**src/rtl/wino_tile_scheduler_if.sv**
```systemverilog
// ---------------------------------------------------------------------------
// wino_tile_scheduler_if
//
// Command bundle between the tile scheduler and the Winograd transform front
// ends. It carries two independent valid/ready channels:
//   weight channel : w_cmd_valid, w_cmd_ready, w_cmd_od, w_cmd_size_type
//   data channel   : d_cmd_valid, d_cmd_ready, d_cmd_x, d_cmd_y
//
// Handshake rule for both channels: a command transfers on a cycle where
// valid && ready. While valid is high and ready is low, the payload is held
// stable. At most one transfer per channel per cycle, and the scheduler never
// raises both valids in the same cycle.
//
// Modports:
//   master : scheduler side (drives valid + payload, samples ready)
//   slave  : Wtrans / Itrans side (drives ready, samples valid + payload)
// ---------------------------------------------------------------------------
interface wino_tile_scheduler_if;
    logic       w_cmd_valid;
    logic       w_cmd_ready;
    logic [7:0] w_cmd_od;
    logic       w_cmd_size_type;
    logic       d_cmd_valid;
    logic       d_cmd_ready;
    logic [8:0] d_cmd_x;
    logic [8:0] d_cmd_y;

    modport master (
        output w_cmd_valid, w_cmd_od, w_cmd_size_type,
        output d_cmd_valid, d_cmd_x, d_cmd_y,
        input  w_cmd_ready, d_cmd_ready
    );

    modport slave (
        input  w_cmd_valid, w_cmd_od, w_cmd_size_type,
        input  d_cmd_valid, d_cmd_x, d_cmd_y,
        output w_cmd_ready, d_cmd_ready
    );
endinterface

```
**src/rtl/wino_tile_scheduler.sv**
```systemverilog
// ---------------------------------------------------------------------------
// wino_tile_scheduler
//
// Sequences one convolution layer through the Winograd PE array. For each
// group of up to PE_COLS output channels it issues the weight tiles, then
// every spatial input tile in raster order, then waits DRAIN_CYCLES for the
// systolic pipeline to empty before the next group (or layer completion).
//
// Ports:
//   clk              clock
//   reset            asynchronous, active-high reset
//   start_i          one-cycle layer start, honoured only in IDLE
//   cfg_h_i          input height (rows)
//   cfg_w_i          input width (cols)
//   cfg_od_i         output channel count
//   cfg_size_type_i  0: 1x1 kernel, step 6; 1: 3x3 kernel, step 4
//   cmd_if           weight / data command channels (master side)
//   busy_o           high in every state except IDLE
//   done_o           one-cycle pulse at layer completion
//   state_o          current FSM state, for observation
// All outputs are registered.
// ---------------------------------------------------------------------------
module wino_tile_scheduler #(
    parameter int unsigned PE_COLS      = 4,
    parameter int unsigned DRAIN_CYCLES = 8
) (
    input  logic                          clk,
    input  logic                          reset,
    input  logic                          start_i,
    input  logic [8:0]                    cfg_h_i,
    input  logic [8:0]                    cfg_w_i,
    input  logic [7:0]                    cfg_od_i,
    input  logic                          cfg_size_type_i,
    wino_tile_scheduler_if.master         cmd_if,
    output logic                          busy_o,
    output logic                          done_o,
    output logic [2:0]                    state_o
);

    typedef enum logic [2:0] {
        S_IDLE   = 3'd0,
        S_LOAD_W = 3'd1,
        S_STREAM = 3'd2,
        S_DRAIN  = 3'd3,
        S_DONE   = 3'd4
    } state_t;

    localparam int unsigned CNT_W = (DRAIN_CYCLES > 1) ? $clog2(DRAIN_CYCLES) : 1;
    localparam logic [CNT_W-1:0] CNT_LAST = CNT_W'(DRAIN_CYCLES - 1);

    state_t           state_q;
    logic [8:0]       cfg_h_q;
    logic [8:0]       cfg_w_q;
    logic [7:0]       cfg_od_q;
    logic             cfg_size_q;
    logic [7:0]       g_q;
    logic [7:0]       od_q;
    logic [8:0]       x_q;
    logic [8:0]       y_q;
    logic [CNT_W-1:0] cnt_q;
    logic             w_valid_q;
    logic             d_valid_q;
    logic             busy_q;
    logic             done_q;

    // Index arithmetic is one bit wider than the stored indices so that a
    // sum such as 511 + 6 cannot wrap into a small value and look in range.
    logic [9:0] step;
    logic [9:0] x_sum;
    logic [9:0] y_sum;
    logic [8:0] od_nxt;
    logic [8:0] grp_nxt;
    logic       last_w;
    logic       row_end;
    logic       col_end;
    logic       more_groups;
    logic       w_xfer;
    logic       d_xfer;

    assign step        = cfg_size_q ? 10'd4 : 10'd6;
    assign x_sum       = {1'b0, x_q} + step;
    assign y_sum       = {1'b0, y_q} + step;
    assign od_nxt      = {1'b0, od_q} + 9'd1;
    assign grp_nxt     = {1'b0, g_q} + 9'(PE_COLS);
    // Group ends at min(g + PE_COLS, cfg_od); the final group may be partial.
    assign last_w      = (od_nxt >= grp_nxt) || (od_nxt >= {1'b0, cfg_od_q});
    assign row_end     = x_sum >= {1'b0, cfg_w_q};
    assign col_end     = y_sum >= {1'b0, cfg_h_q};
    assign more_groups = grp_nxt < {1'b0, cfg_od_q};
    assign w_xfer      = w_valid_q && cmd_if.w_cmd_ready;
    assign d_xfer      = d_valid_q && cmd_if.d_cmd_ready;

    always_ff @(posedge clk or posedge reset) begin
        if (reset) begin
            state_q    <= S_IDLE;
            cfg_h_q    <= '0;
            cfg_w_q    <= '0;
            cfg_od_q   <= '0;
            cfg_size_q <= 1'b0;
            g_q        <= '0;
            od_q       <= '0;
            x_q        <= '0;
            y_q        <= '0;
            cnt_q      <= '0;
            w_valid_q  <= 1'b0;
            d_valid_q  <= 1'b0;
            busy_q     <= 1'b0;
            done_q     <= 1'b0;
        end else begin
            case (state_q)
                S_IDLE: begin
                    if (start_i) begin
                        cfg_h_q    <= cfg_h_i;
                        cfg_w_q    <= cfg_w_i;
                        cfg_od_q   <= cfg_od_i;
                        cfg_size_q <= cfg_size_type_i;
                        g_q        <= '0;
                        od_q       <= '0;
                        x_q        <= '0;
                        y_q        <= '0;
                        busy_q     <= 1'b1;
                        if (cfg_h_i == '0 || cfg_w_i == '0 || cfg_od_i == '0) begin
                            // Empty layer: nothing to issue, report completion.
                            state_q <= S_DONE;
                            done_q  <= 1'b1;
                        end else begin
                            state_q   <= S_LOAD_W;
                            w_valid_q <= 1'b1;
                        end
                    end
                end

                S_LOAD_W: begin
                    if (w_xfer) begin
                        if (last_w) begin
                            w_valid_q <= 1'b0;
                            d_valid_q <= 1'b1;
                            state_q   <= S_STREAM;
                        end else begin
                            od_q <= od_nxt[7:0];
                        end
                    end
                end

                S_STREAM: begin
                    if (d_xfer) begin
                        if (row_end) begin
                            x_q <= '0;
                            if (col_end) begin
                                y_q       <= '0;
                                d_valid_q <= 1'b0;
                                cnt_q     <= '0;
                                state_q   <= S_DRAIN;
                            end else begin
                                y_q <= y_sum[8:0];
                            end
                        end else begin
                            x_q <= x_sum[8:0];
                        end
                    end
                end

                S_DRAIN: begin
                    if (cnt_q == CNT_LAST) begin
                        if (more_groups) begin
                            // more_groups implies grp_nxt < 256, so it fits 8 bits.
                            g_q       <= grp_nxt[7:0];
                            od_q      <= grp_nxt[7:0];
                            w_valid_q <= 1'b1;
                            state_q   <= S_LOAD_W;
                        end else begin
                            done_q  <= 1'b1;
                            state_q <= S_DONE;
                        end
                    end else begin
                        cnt_q <= cnt_q + CNT_W'(1);
                    end
                end

                S_DONE: begin
                    done_q  <= 1'b0;
                    busy_q  <= 1'b0;
                    state_q <= S_IDLE;
                end

                default: begin
                    state_q <= S_IDLE;
                end
            endcase
        end
    end

    assign cmd_if.w_cmd_valid     = w_valid_q;
    assign cmd_if.w_cmd_od        = od_q;
    assign cmd_if.w_cmd_size_type = cfg_size_q;
    assign cmd_if.d_cmd_valid     = d_valid_q;
    assign cmd_if.d_cmd_x         = x_q;
    assign cmd_if.d_cmd_y         = y_q;
    assign busy_o                 = busy_q;
    assign done_o                 = done_q;
    assign state_o                = state_q;

endmodule

```
**src/flat_wrapper.sv**
```systemverilog
// flat-port wrapper written by rule: the top's interface ports become plain ports
module wino_tile_scheduler_flat 
#(
    parameter int unsigned PE_COLS      = 4,
    parameter int unsigned DRAIN_CYCLES = 8
)
  (clk, reset, start_i, cfg_h_i, cfg_w_i, cfg_od_i, cfg_size_type_i, busy_o, done_o, state_o, cmd_if_w_cmd_valid, cmd_if_w_cmd_od, cmd_if_w_cmd_size_type, cmd_if_d_cmd_valid, cmd_if_d_cmd_x, cmd_if_d_cmd_y, cmd_if_w_cmd_ready, cmd_if_d_cmd_ready);
  wino_tile_scheduler_if cmd_if_i ();
  input  logic clk;
  input  logic reset;
  input  logic start_i;
  input  logic [8:0] cfg_h_i;
  input  logic [8:0] cfg_w_i;
  input  logic [7:0] cfg_od_i;
  input  logic cfg_size_type_i;
  output logic busy_o;
  output logic done_o;
  output logic [2:0] state_o;
  output wire logic [$bits(cmd_if_i.w_cmd_valid)-1:0] cmd_if_w_cmd_valid;
  output wire logic [$bits(cmd_if_i.w_cmd_od)-1:0] cmd_if_w_cmd_od;
  output wire logic [$bits(cmd_if_i.w_cmd_size_type)-1:0] cmd_if_w_cmd_size_type;
  output wire logic [$bits(cmd_if_i.d_cmd_valid)-1:0] cmd_if_d_cmd_valid;
  output wire logic [$bits(cmd_if_i.d_cmd_x)-1:0] cmd_if_d_cmd_x;
  output wire logic [$bits(cmd_if_i.d_cmd_y)-1:0] cmd_if_d_cmd_y;
  input wire logic [$bits(cmd_if_i.w_cmd_ready)-1:0] cmd_if_w_cmd_ready;
  input wire logic [$bits(cmd_if_i.d_cmd_ready)-1:0] cmd_if_d_cmd_ready;
  assign cmd_if_w_cmd_valid = cmd_if_i.w_cmd_valid;
  assign cmd_if_w_cmd_od = cmd_if_i.w_cmd_od;
  assign cmd_if_w_cmd_size_type = cmd_if_i.w_cmd_size_type;
  assign cmd_if_d_cmd_valid = cmd_if_i.d_cmd_valid;
  assign cmd_if_d_cmd_x = cmd_if_i.d_cmd_x;
  assign cmd_if_d_cmd_y = cmd_if_i.d_cmd_y;
  assign cmd_if_i.w_cmd_ready = cmd_if_w_cmd_ready;
  assign cmd_if_i.d_cmd_ready = cmd_if_d_cmd_ready;
  wino_tile_scheduler #(.PE_COLS(PE_COLS), .DRAIN_CYCLES(DRAIN_CYCLES)) u_core (.clk(clk), .reset(reset), .start_i(start_i), .cfg_h_i(cfg_h_i), .cfg_w_i(cfg_w_i), .cfg_od_i(cfg_od_i), .cfg_size_type_i(cfg_size_type_i), .cmd_if(cmd_if_i), .busy_o(busy_o), .done_o(done_o), .state_o(state_o));
endmodule
```
**config.mk**
```make
export PLATFORM = asap7
export DESIGN_NAME = wino_tile_scheduler_flat
export DESIGN_NICKNAME = d
export VERILOG_FILES = /design/src/rtl/wino_tile_scheduler_if.sv /design/src/rtl/wino_tile_scheduler.sv /design/src/flat_wrapper.sv
export SDC_FILE = /design/constraint.sdc
export NUM_CORES = 1
export LEC_CHECK = 0
export ABC_AREA = 1
export CORE_ASPECT_RATIO = 2
export CORE_UTILIZATION = 55
export CORNER = BC
export CTS_CLUSTER_SIZE = 16
export DETAILED_ROUTE_END_ITERATION = 7
export DONT_BUFFER_PORTS = 1
export GPL_TIMING_DRIVEN = 0
export PLACE_DENSITY = 0.73
export RECOVER_POWER = 50
export SETUP_SLACK_MARGIN = 30.0
export SLEW_MARGIN = 20
export SYNTH_ARGS = -nofsm -noshare
export SYNTH_HDL_FRONTEND = slang
export SYNTH_SLANG_ARGS = --single-unit
```
**constraint.sdc**
```tcl
# times in ps, capacitances in fF
create_clock -name clk -period 860 [get_ports clk]
set_input_delay 43 -clock clk [delete_from_list [all_inputs] [get_ports clk]]
set_output_delay 43 -clock clk [all_outputs]
set_load 2 [all_outputs]
```
==> flow_summary.json, run 1 <==
{
  "core_um2": 141,
  "drv_cap": 0,
  "drive_gt1_share_pct": 17.9,
  "rsz0062_at_grt": "false",
  "syn_inst": 622,
  "setup_tns_ps": 0,
  "place_congestion": 0.573,
  "status": "finished clean",
  "synth_ff_type": "DFFASRHQNx1",
  "wl_per_cell_um": 1.98,
  "antenna_cells": 0,
  "whs_ps": 3.70,
  "avgSynthCellArea_um2": 0.126,
  "multi_input_area_um2": 47.0,
  "crit_cells": 14,
  "postCtsResizedCells": 0,
  "power_density_nw_per_um2": 9070,
  "slew_headroom_pct": 65.5,
  "initial_core_util_pct": 55.8,
  "die_area_um2": 198,
  "area_delta_synth_final_pct": 12.0,
  "num_rows": 62,
  "clk_pin_slew_worst_paths_ps": 17,
  "htree_levels": 3,
  "cts_buffer_depth": 2,
  "remaining_drc_errors": 0,
  "yosys.area_share.simple_pct": 31.5,
  "finalSetupViolations": 0,
  "vias": 5430,
  "hold_path.class": "input port to flip-flop",
  "grt_pass1_wl_um": 2640,
  "ys_warn_count": 1,
  "fill_cells": 812,
  "clockRootBuffer": "BUFx4",
  "seq_area_um2": 25.4,
  "slowest_delay_ps": 64,
  "synth_cell_types": 39,
  "syn_area_um2": 78.6,
  "min_path_cells": 2,
  "routed_wl_um": 1670,
  "synth_xor_area_share_pct": 5.12,
  "finalMaxSlewViolations": 0,
  "cts.sink_count": 67,
  "crit_family": "simple AND/OR/NAND/NOR gates",
  "grt_max_degree": 32,
  "cellLeakagePower_uw": 0.0456,
  "wl_m3_um": 1030,
  "clk_latency_ps": 47,
  "layout.nets": 745,
  "grt_pass1_vias": 5476,
  "async_flop_share_pct": 100,
  "m2_length_um": 455,
  "cp-start-kind": "flip-flop",
  "grt_usage_pct": 10.6,
  "synth.ff_latch_count": 67,
  "worstPathRequired_ps": 892,
  "tightestPinTransition_ps": 110,
  "vdd_drop_max_uv": 2230,
  "wl_m4_um": 107,
  "clock_skew_ps": 2.85,
  "crit_path_max_fanout": 9,
  "critPathKind": "flip-flop to flip-flop",
  "ios": 66,
  "fp.dieW_um": 10.5,
  "synth_comb_area_leader": "simple AND/OR/NAND/NOR gates",
  "viasPerCell": 6.46,
  "path_buf_inv": 1,
  "layout_min_cycle_time_ps": 351,
  "cpMaxStageDelayCell": "DFFASRHQNx1",
  "critPathCaptureType": "flip-flop",
  "cts-buffers-inserted": 9,
  "cp_cell_sequence": "NOR2x2 -> NAND2x2 -> NOR2x2 -> FAx1 -> INVx1 -> NAND2x1 -> AOI211x1 -> NAND2x1 -> NOR2x1 -> NOR2x2 -> NAND2x2 -> NAND2x2 -> AND2x4 -> OAI21x1",
  "timing.final.crit_share_pct": 40.8,
  "ys_seq_area_share_pct": 32.3,
  "grt-ovfl-total": 0,
  "arrival_ps": 383,
  "cts_tree": "built",
  "synth-compound-area-share_pct": 22.8,
  "max_freq_ghz": 2.85,
  "worstRegToRegCells": 14,
  "numPortBuffers": 0,
  "postRouteAntennaNets": 0,
  "dp_hpwl_um": 1390,
  "yosys.area_share.adder_pct": 0.426,
  "dieHeight_um": 18.9,
  "drt-pass1-iter-count": 3,
  "hold_violations": 0,
  "drtIter0Drc": 50
}
cells in the mapped netlist, types with 6 or more instances:
cell,number,area (µm²)
INVx1,89,3.89
OA21x2,8,0.816
AND3x1,29,2.54
AOI21x1,31,3.62
NOR2x1,72,6.30
NAND2x1,67,5.86
NAND2x2,10,1.46
DFFASRHQNx1,67,25.4
NAND3x1,20,3.21
AND2x2,17,1.49
BUFx2,12,0.875
NOR3x1,11,1.76
AO21x1,53,4.64
OAI21x1,59,6.88
XOR2x2,21,3.37
NOR2x2,6,0.875
AO22x1,7,0.919
worst paths after layout:
path	slack [ps]	to	from
max	509	u_core.cmd_if.w_cmd_od[0]	u_core.cmd_if.w_cmd_od[1]
min	4	u_core.cfg_w_q[4]	cfg_w_i[4]
max reg2reg	509	u_core.cmd_if.w_cmd_od[0]	u_core.cmd_if.w_cmd_od[1]
min reg2reg	43	u_core.cmd_if.w_cmd_od[7]	u_core.cmd_if.w_cmd_od[7]
max in group asynchronous	705	u_core.cfg_h_q[4]	reset
min in group asynchronous	11	u_core.done_o	reset
logic make-up after synthesis:
family	Yosys count
other	2
XOR/XNOR	25
AO/OA/AOI/OAI	165
adder cells (fa/ha/maj)	2
buffers and inverters	117
AND/OR/NAND/NOR	244
flip-flops	67
worst register-to-register path: stages (launching register included):
cell and delay [ps]:
DFFASRHQNx1 64, NOR2x2 29, NAND2x2 20, NOR2x2 21, FAx1 39, INVx1 12, NAND2x1 13, AOI211x1 15
NAND2x1 14, NOR2x1 14, NOR2x2 12, NAND2x2 17, NAND2x2 25, AND2x4 30, OAI21x1 11
through the flow:
step           setup WS (ps)  instances  cell area, µm²  total power, µW  util, %
4_1_cts                  509        841            88.7              803     62.9
3_5_place_dp             513        815            85.8              699     60.9
6_report                 509        841            88.1              798     62.4
2_1_floorplan            548        689            81.6              642        -
3_3_place_gp             519        813            85.2              691     60.4
5_1_grt                  493        841            88.1              826     62.4
sequential cells by signal, summed over array words and instances (netlist names):
register / flops
u_core.cfg_h_q: 9
u_core.cfg_w_q: 9
u_core.cfg_od_q: 8
u_core.cmd_if.d_cmd_x: 8
u_core.cmd_if.d_cmd_y: 8
u_core.cmd_if.w_cmd_od: 8
u_core.g_q: 6
u_core.cnt_q: 3
u_core.state_o: 3
u_core.busy_o: 1
u_core.cmd_if.d_cmd_valid: 1
u_core.cmd_if.w_cmd_size_type: 1
u_core.cmd_if.w_cmd_valid: 1
u_core.done_o: 1
repair_timing:
| action | CTS | global route |
|---|---|---|
| hold buffers | 10 | 0 |
| setup buffers | 0 | 0 |
| hold endpoints to repair | 21 | 0 |
layer usage:
metal | vias up | share of wire [%] | GRT usage (%)
M7 | - | 0 | 0
M6 | 0 | 0 | 0
M5 | 0 | 4.2 | 3.79
M4 | 52 | 6.4 | 2.55
M3 | 239 | 62 | 27.6
M2 | 3030 | 27 | 16.4
M1 | 2109 | - | -
report_power, final:
group | internal [µW] | switching, µW | total, µW
sequential | 153 | 41.3 | 194
clock | 59.8 | 43.9 | 104
combinational | 186 | 315 | 501
total | 398 | 400 | 798
final cells by class:
| type | instances | area share [%] |
|---|---|---|
| multi-input cells | 436 | 53.4 |
| flip-flops and latches | 67 | 28.8 |
| inverters | 97 | 5.00 |
| well taps | 124 | 4.11 |
| tie cells | 69 | 3.43 |
| clock buffers | 14 | 2.24 |
| plain buffers | 20 | 1.84 |
| repair buffers | 12 | 0.993 |
| clock inverters | 2 | 0.166 |
layout by cell type (no fill, tap or decap), types with 3 or more instances in the layout:
cell type and n:
OR2x2 4, DFFASRHQNx1 67, OAI21x1 59, NOR2x1 72, INVx1 91, AND3x1 29, XOR2x2 21, OR4x1 4
AOI21x1 31, BUFx3 5, OA21x2 8, NAND2x2 10, INVx3 3, BUFx4 9, AND2x2 17, NOR2x2 6
XNOR2x2 3, INVx2 3, AO22x1 7, BUFx12 3, NAND3x1 20, NAND2x1 67, TIEHIx1 67, BUFx2 25
NOR3x1 11, AO21x1 53
Power figures use the tool's default switching activity.
==> run 2, diff against run 1 <==
PLACE_DENSITY = 0.76   (was 0.73)
clock period = 320 ps   (was 860 ps; I/O delays follow)
==> flow_summary.json, run 2 (synthesized netlist as in run 1, its figures left out) <==
{
  "status": "finished clean",
  "drt-pass1-iter-count": 4,
  "reg_top3": "u_core.cfg_h_q x9, u_core.cfg_w_q x9",
  "wl_per_cell_um": 1.88,
  "postRouteAntennaNets": 0,
  "hold_violations": 0,
  "layout_min_cycle_time_ps": 293,
  "die_area_um2": 198,
  "clk_pin_slew_worst_paths_ps": 17,
  "power_density_nw_per_um2": 24000,
  "numPortBuffers": 0,
  "max_freq_ghz": 3.41,
  "vias": 5932,
  "viasPerCell": 6.30,
  "arrival_ps": 326,
  "drtIter0Drc": 79,
  "finalMaxSlewViolations": 0,
  "area_delta_synth_final_pct": 22.8,
  "finalSetupViolations": 0,
  "clock_skew_ps": 3.47,
  "grt_pass1_wl_um": 2820,
  "num_rows": 62,
  "cp-start-kind": "flip-flop",
  "remaining_drc_errors": 0,
  "grt-ovfl-total": 0,
  "timing.final.crit_share_pct": 91.5,
  "worstPathRequired_ps": 353,
  "cellLeakagePower_uw": 0.0537,
  "final_util_pct": 68.5,
  "most-common-layout-cells": "BUFx2 (95), INVx1 (89), NOR2x1 (70)",
  "dp.cells": 815,
  "cts.sink_count": 67,
  "clk_latency_ps": 48,
  "cts-buffers-inserted": 9,
  "hold_path.class": "input port to flip-flop",
  "drv_cap": 0,
  "slowest_delay_ps": 44,
  "grt_usage_pct": 11.2,
  "grt_max_degree": 34,
  "initial_core_util_pct": 55.8,
  "fp.dieW_um": 10.5,
  "dieHeight_um": 18.9,
  "setup_tns_ps": 0,
  "cts_tree": "built",
  "routed_wl_um": 1770,
  "total_power_uw": 2320,
  "tightestPinTransition_ps": 110,
  "ios": 66,
  "htree_levels": 3,
  "dp_hpwl_um": 1370,
  "whs_ps": 1.08,
  "slew_headroom_pct": 65.6,
  "worstHoldStart": "cfg_od_i[2]",
  "rsz0062_at_grt": "true",
  "layout.nets": 845,
  "antenna_cells": 0,
  "clockRootBuffer": "BUFx4",
  "cpMaxStageDelayCell": "DFFASRHQNx1",
  "r2r_start": "u_core.cmd_if.w_cmd_od[2]",
  "place_congestion": 0.574,
  "grt_pass1_vias": 5923,
  "drive_gt1_share_pct": 28.9,
  "layout.cells.non_filler": 941,
  "core_um2": 141,
  "critPathKind": "flip-flop to flip-flop",
  "critPathCaptureType": "flip-flop",
  "crit_path_max_fanout": 4,
  "cp_cell_sequence": "INVx1 -> NAND2x2 -> NOR2x2 -> FAx1 -> INVx1 -> NAND2x1 -> AOI211x1 -> NAND2x1 -> NOR2x1 -> NOR2x2 -> NAND2x2 -> OAI21x1 -> NOR3x1 -> NOR2x1",
  "crit_start": "u_core.cmd_if.w_cmd_od[2]",
  "final_common_cell": "BUFx2",
  "vdd_drop_max_uv": 6760,
  "cts_buffer_depth": 2
}
[run 2: cell types whose count changed in the layout (fill, tap and decap cells not counted), sizes merged]
cell	delta
BUF	+100
[run 2: repair_timing]
action	in CTS	in global routing
hold endpoints to repair	62	4
resized for setup	7	10
setup buffers	19	10
pin swaps	13	19
cloned	0	0
hold buffers	77	4
setup endpoints to repair	23	25
[run 2: final cells by class]
type | count | area, µm²
Tap cell | 124 | 3.62
Clock inverter | 2 | 0.160
Clock buffer | 14 | 1.87
Timing Repair Buffer | 112 | 8.82
Multi-Input combinational cell | 436 | 47.4
Tie cell | 69 | 3.02
Buffer | 20 | 1.82
Sequential cell | 67 | 25.4
Inverter | 97 | 4.43
Fill cell | 730 | 44.5
[run 2: metal layers]
metal  vias up  routed length (µm)  global-route usage, %
M1        2310                   -                      -
M2        3240                 468                   18.3
M3         317                1100                   28.9
M4          65                 130                   2.90
M5           0                  68                   3.15
M6           0                   0                      0
M7           -                   0                      0
[run 2: power breakdown]
group | total, µW | internal (µW) | switching (µW)
registers | 510 | 410 | 100
logic | 1540 | 630 | 905
clock network | 270 | 151 | 119
[run 2: per-stage QoR]
| step | cell area, µm² | setup WS (ps) |
|---|---|---|
| after global placement | 85.2 | -15.3 |
| after global routing | 96.6 | 15.9 |
| after floorplan | 81.6 | 9.91 |
| after detailed placement | 85.8 | -20.4 |
| final | 96.6 | 27.2 |
| after CTS | 95.5 | 29.2 |
[run 2: critical path: cells and delay by family (launching register included)]
kind,cells,cell delay [ps]
adder cells (fa/ha/maj),1,28
buffers and inverters,2,33
AND/OR/NAND/NOR,9,135
AO/OA/AOI/OAI,2,32
flip-flops,1,44
[run 2: worst paths after layout]
check                                            endpoint  slack [ps]  cells after the start
worst max-delay path                    u_core.state_o[0]          27                     14
worst min-delay path                   u_core.cfg_od_q[2]           1                      4
worst max register to register          u_core.state_o[0]          27                     14
worst min register to register  u_core.cmd_if.w_cmd_od[7]          45                      1
max in group asynchronous               u_core.cfg_h_q[2]         210                      6
min in group asynchronous                   u_core.done_o          15                      5
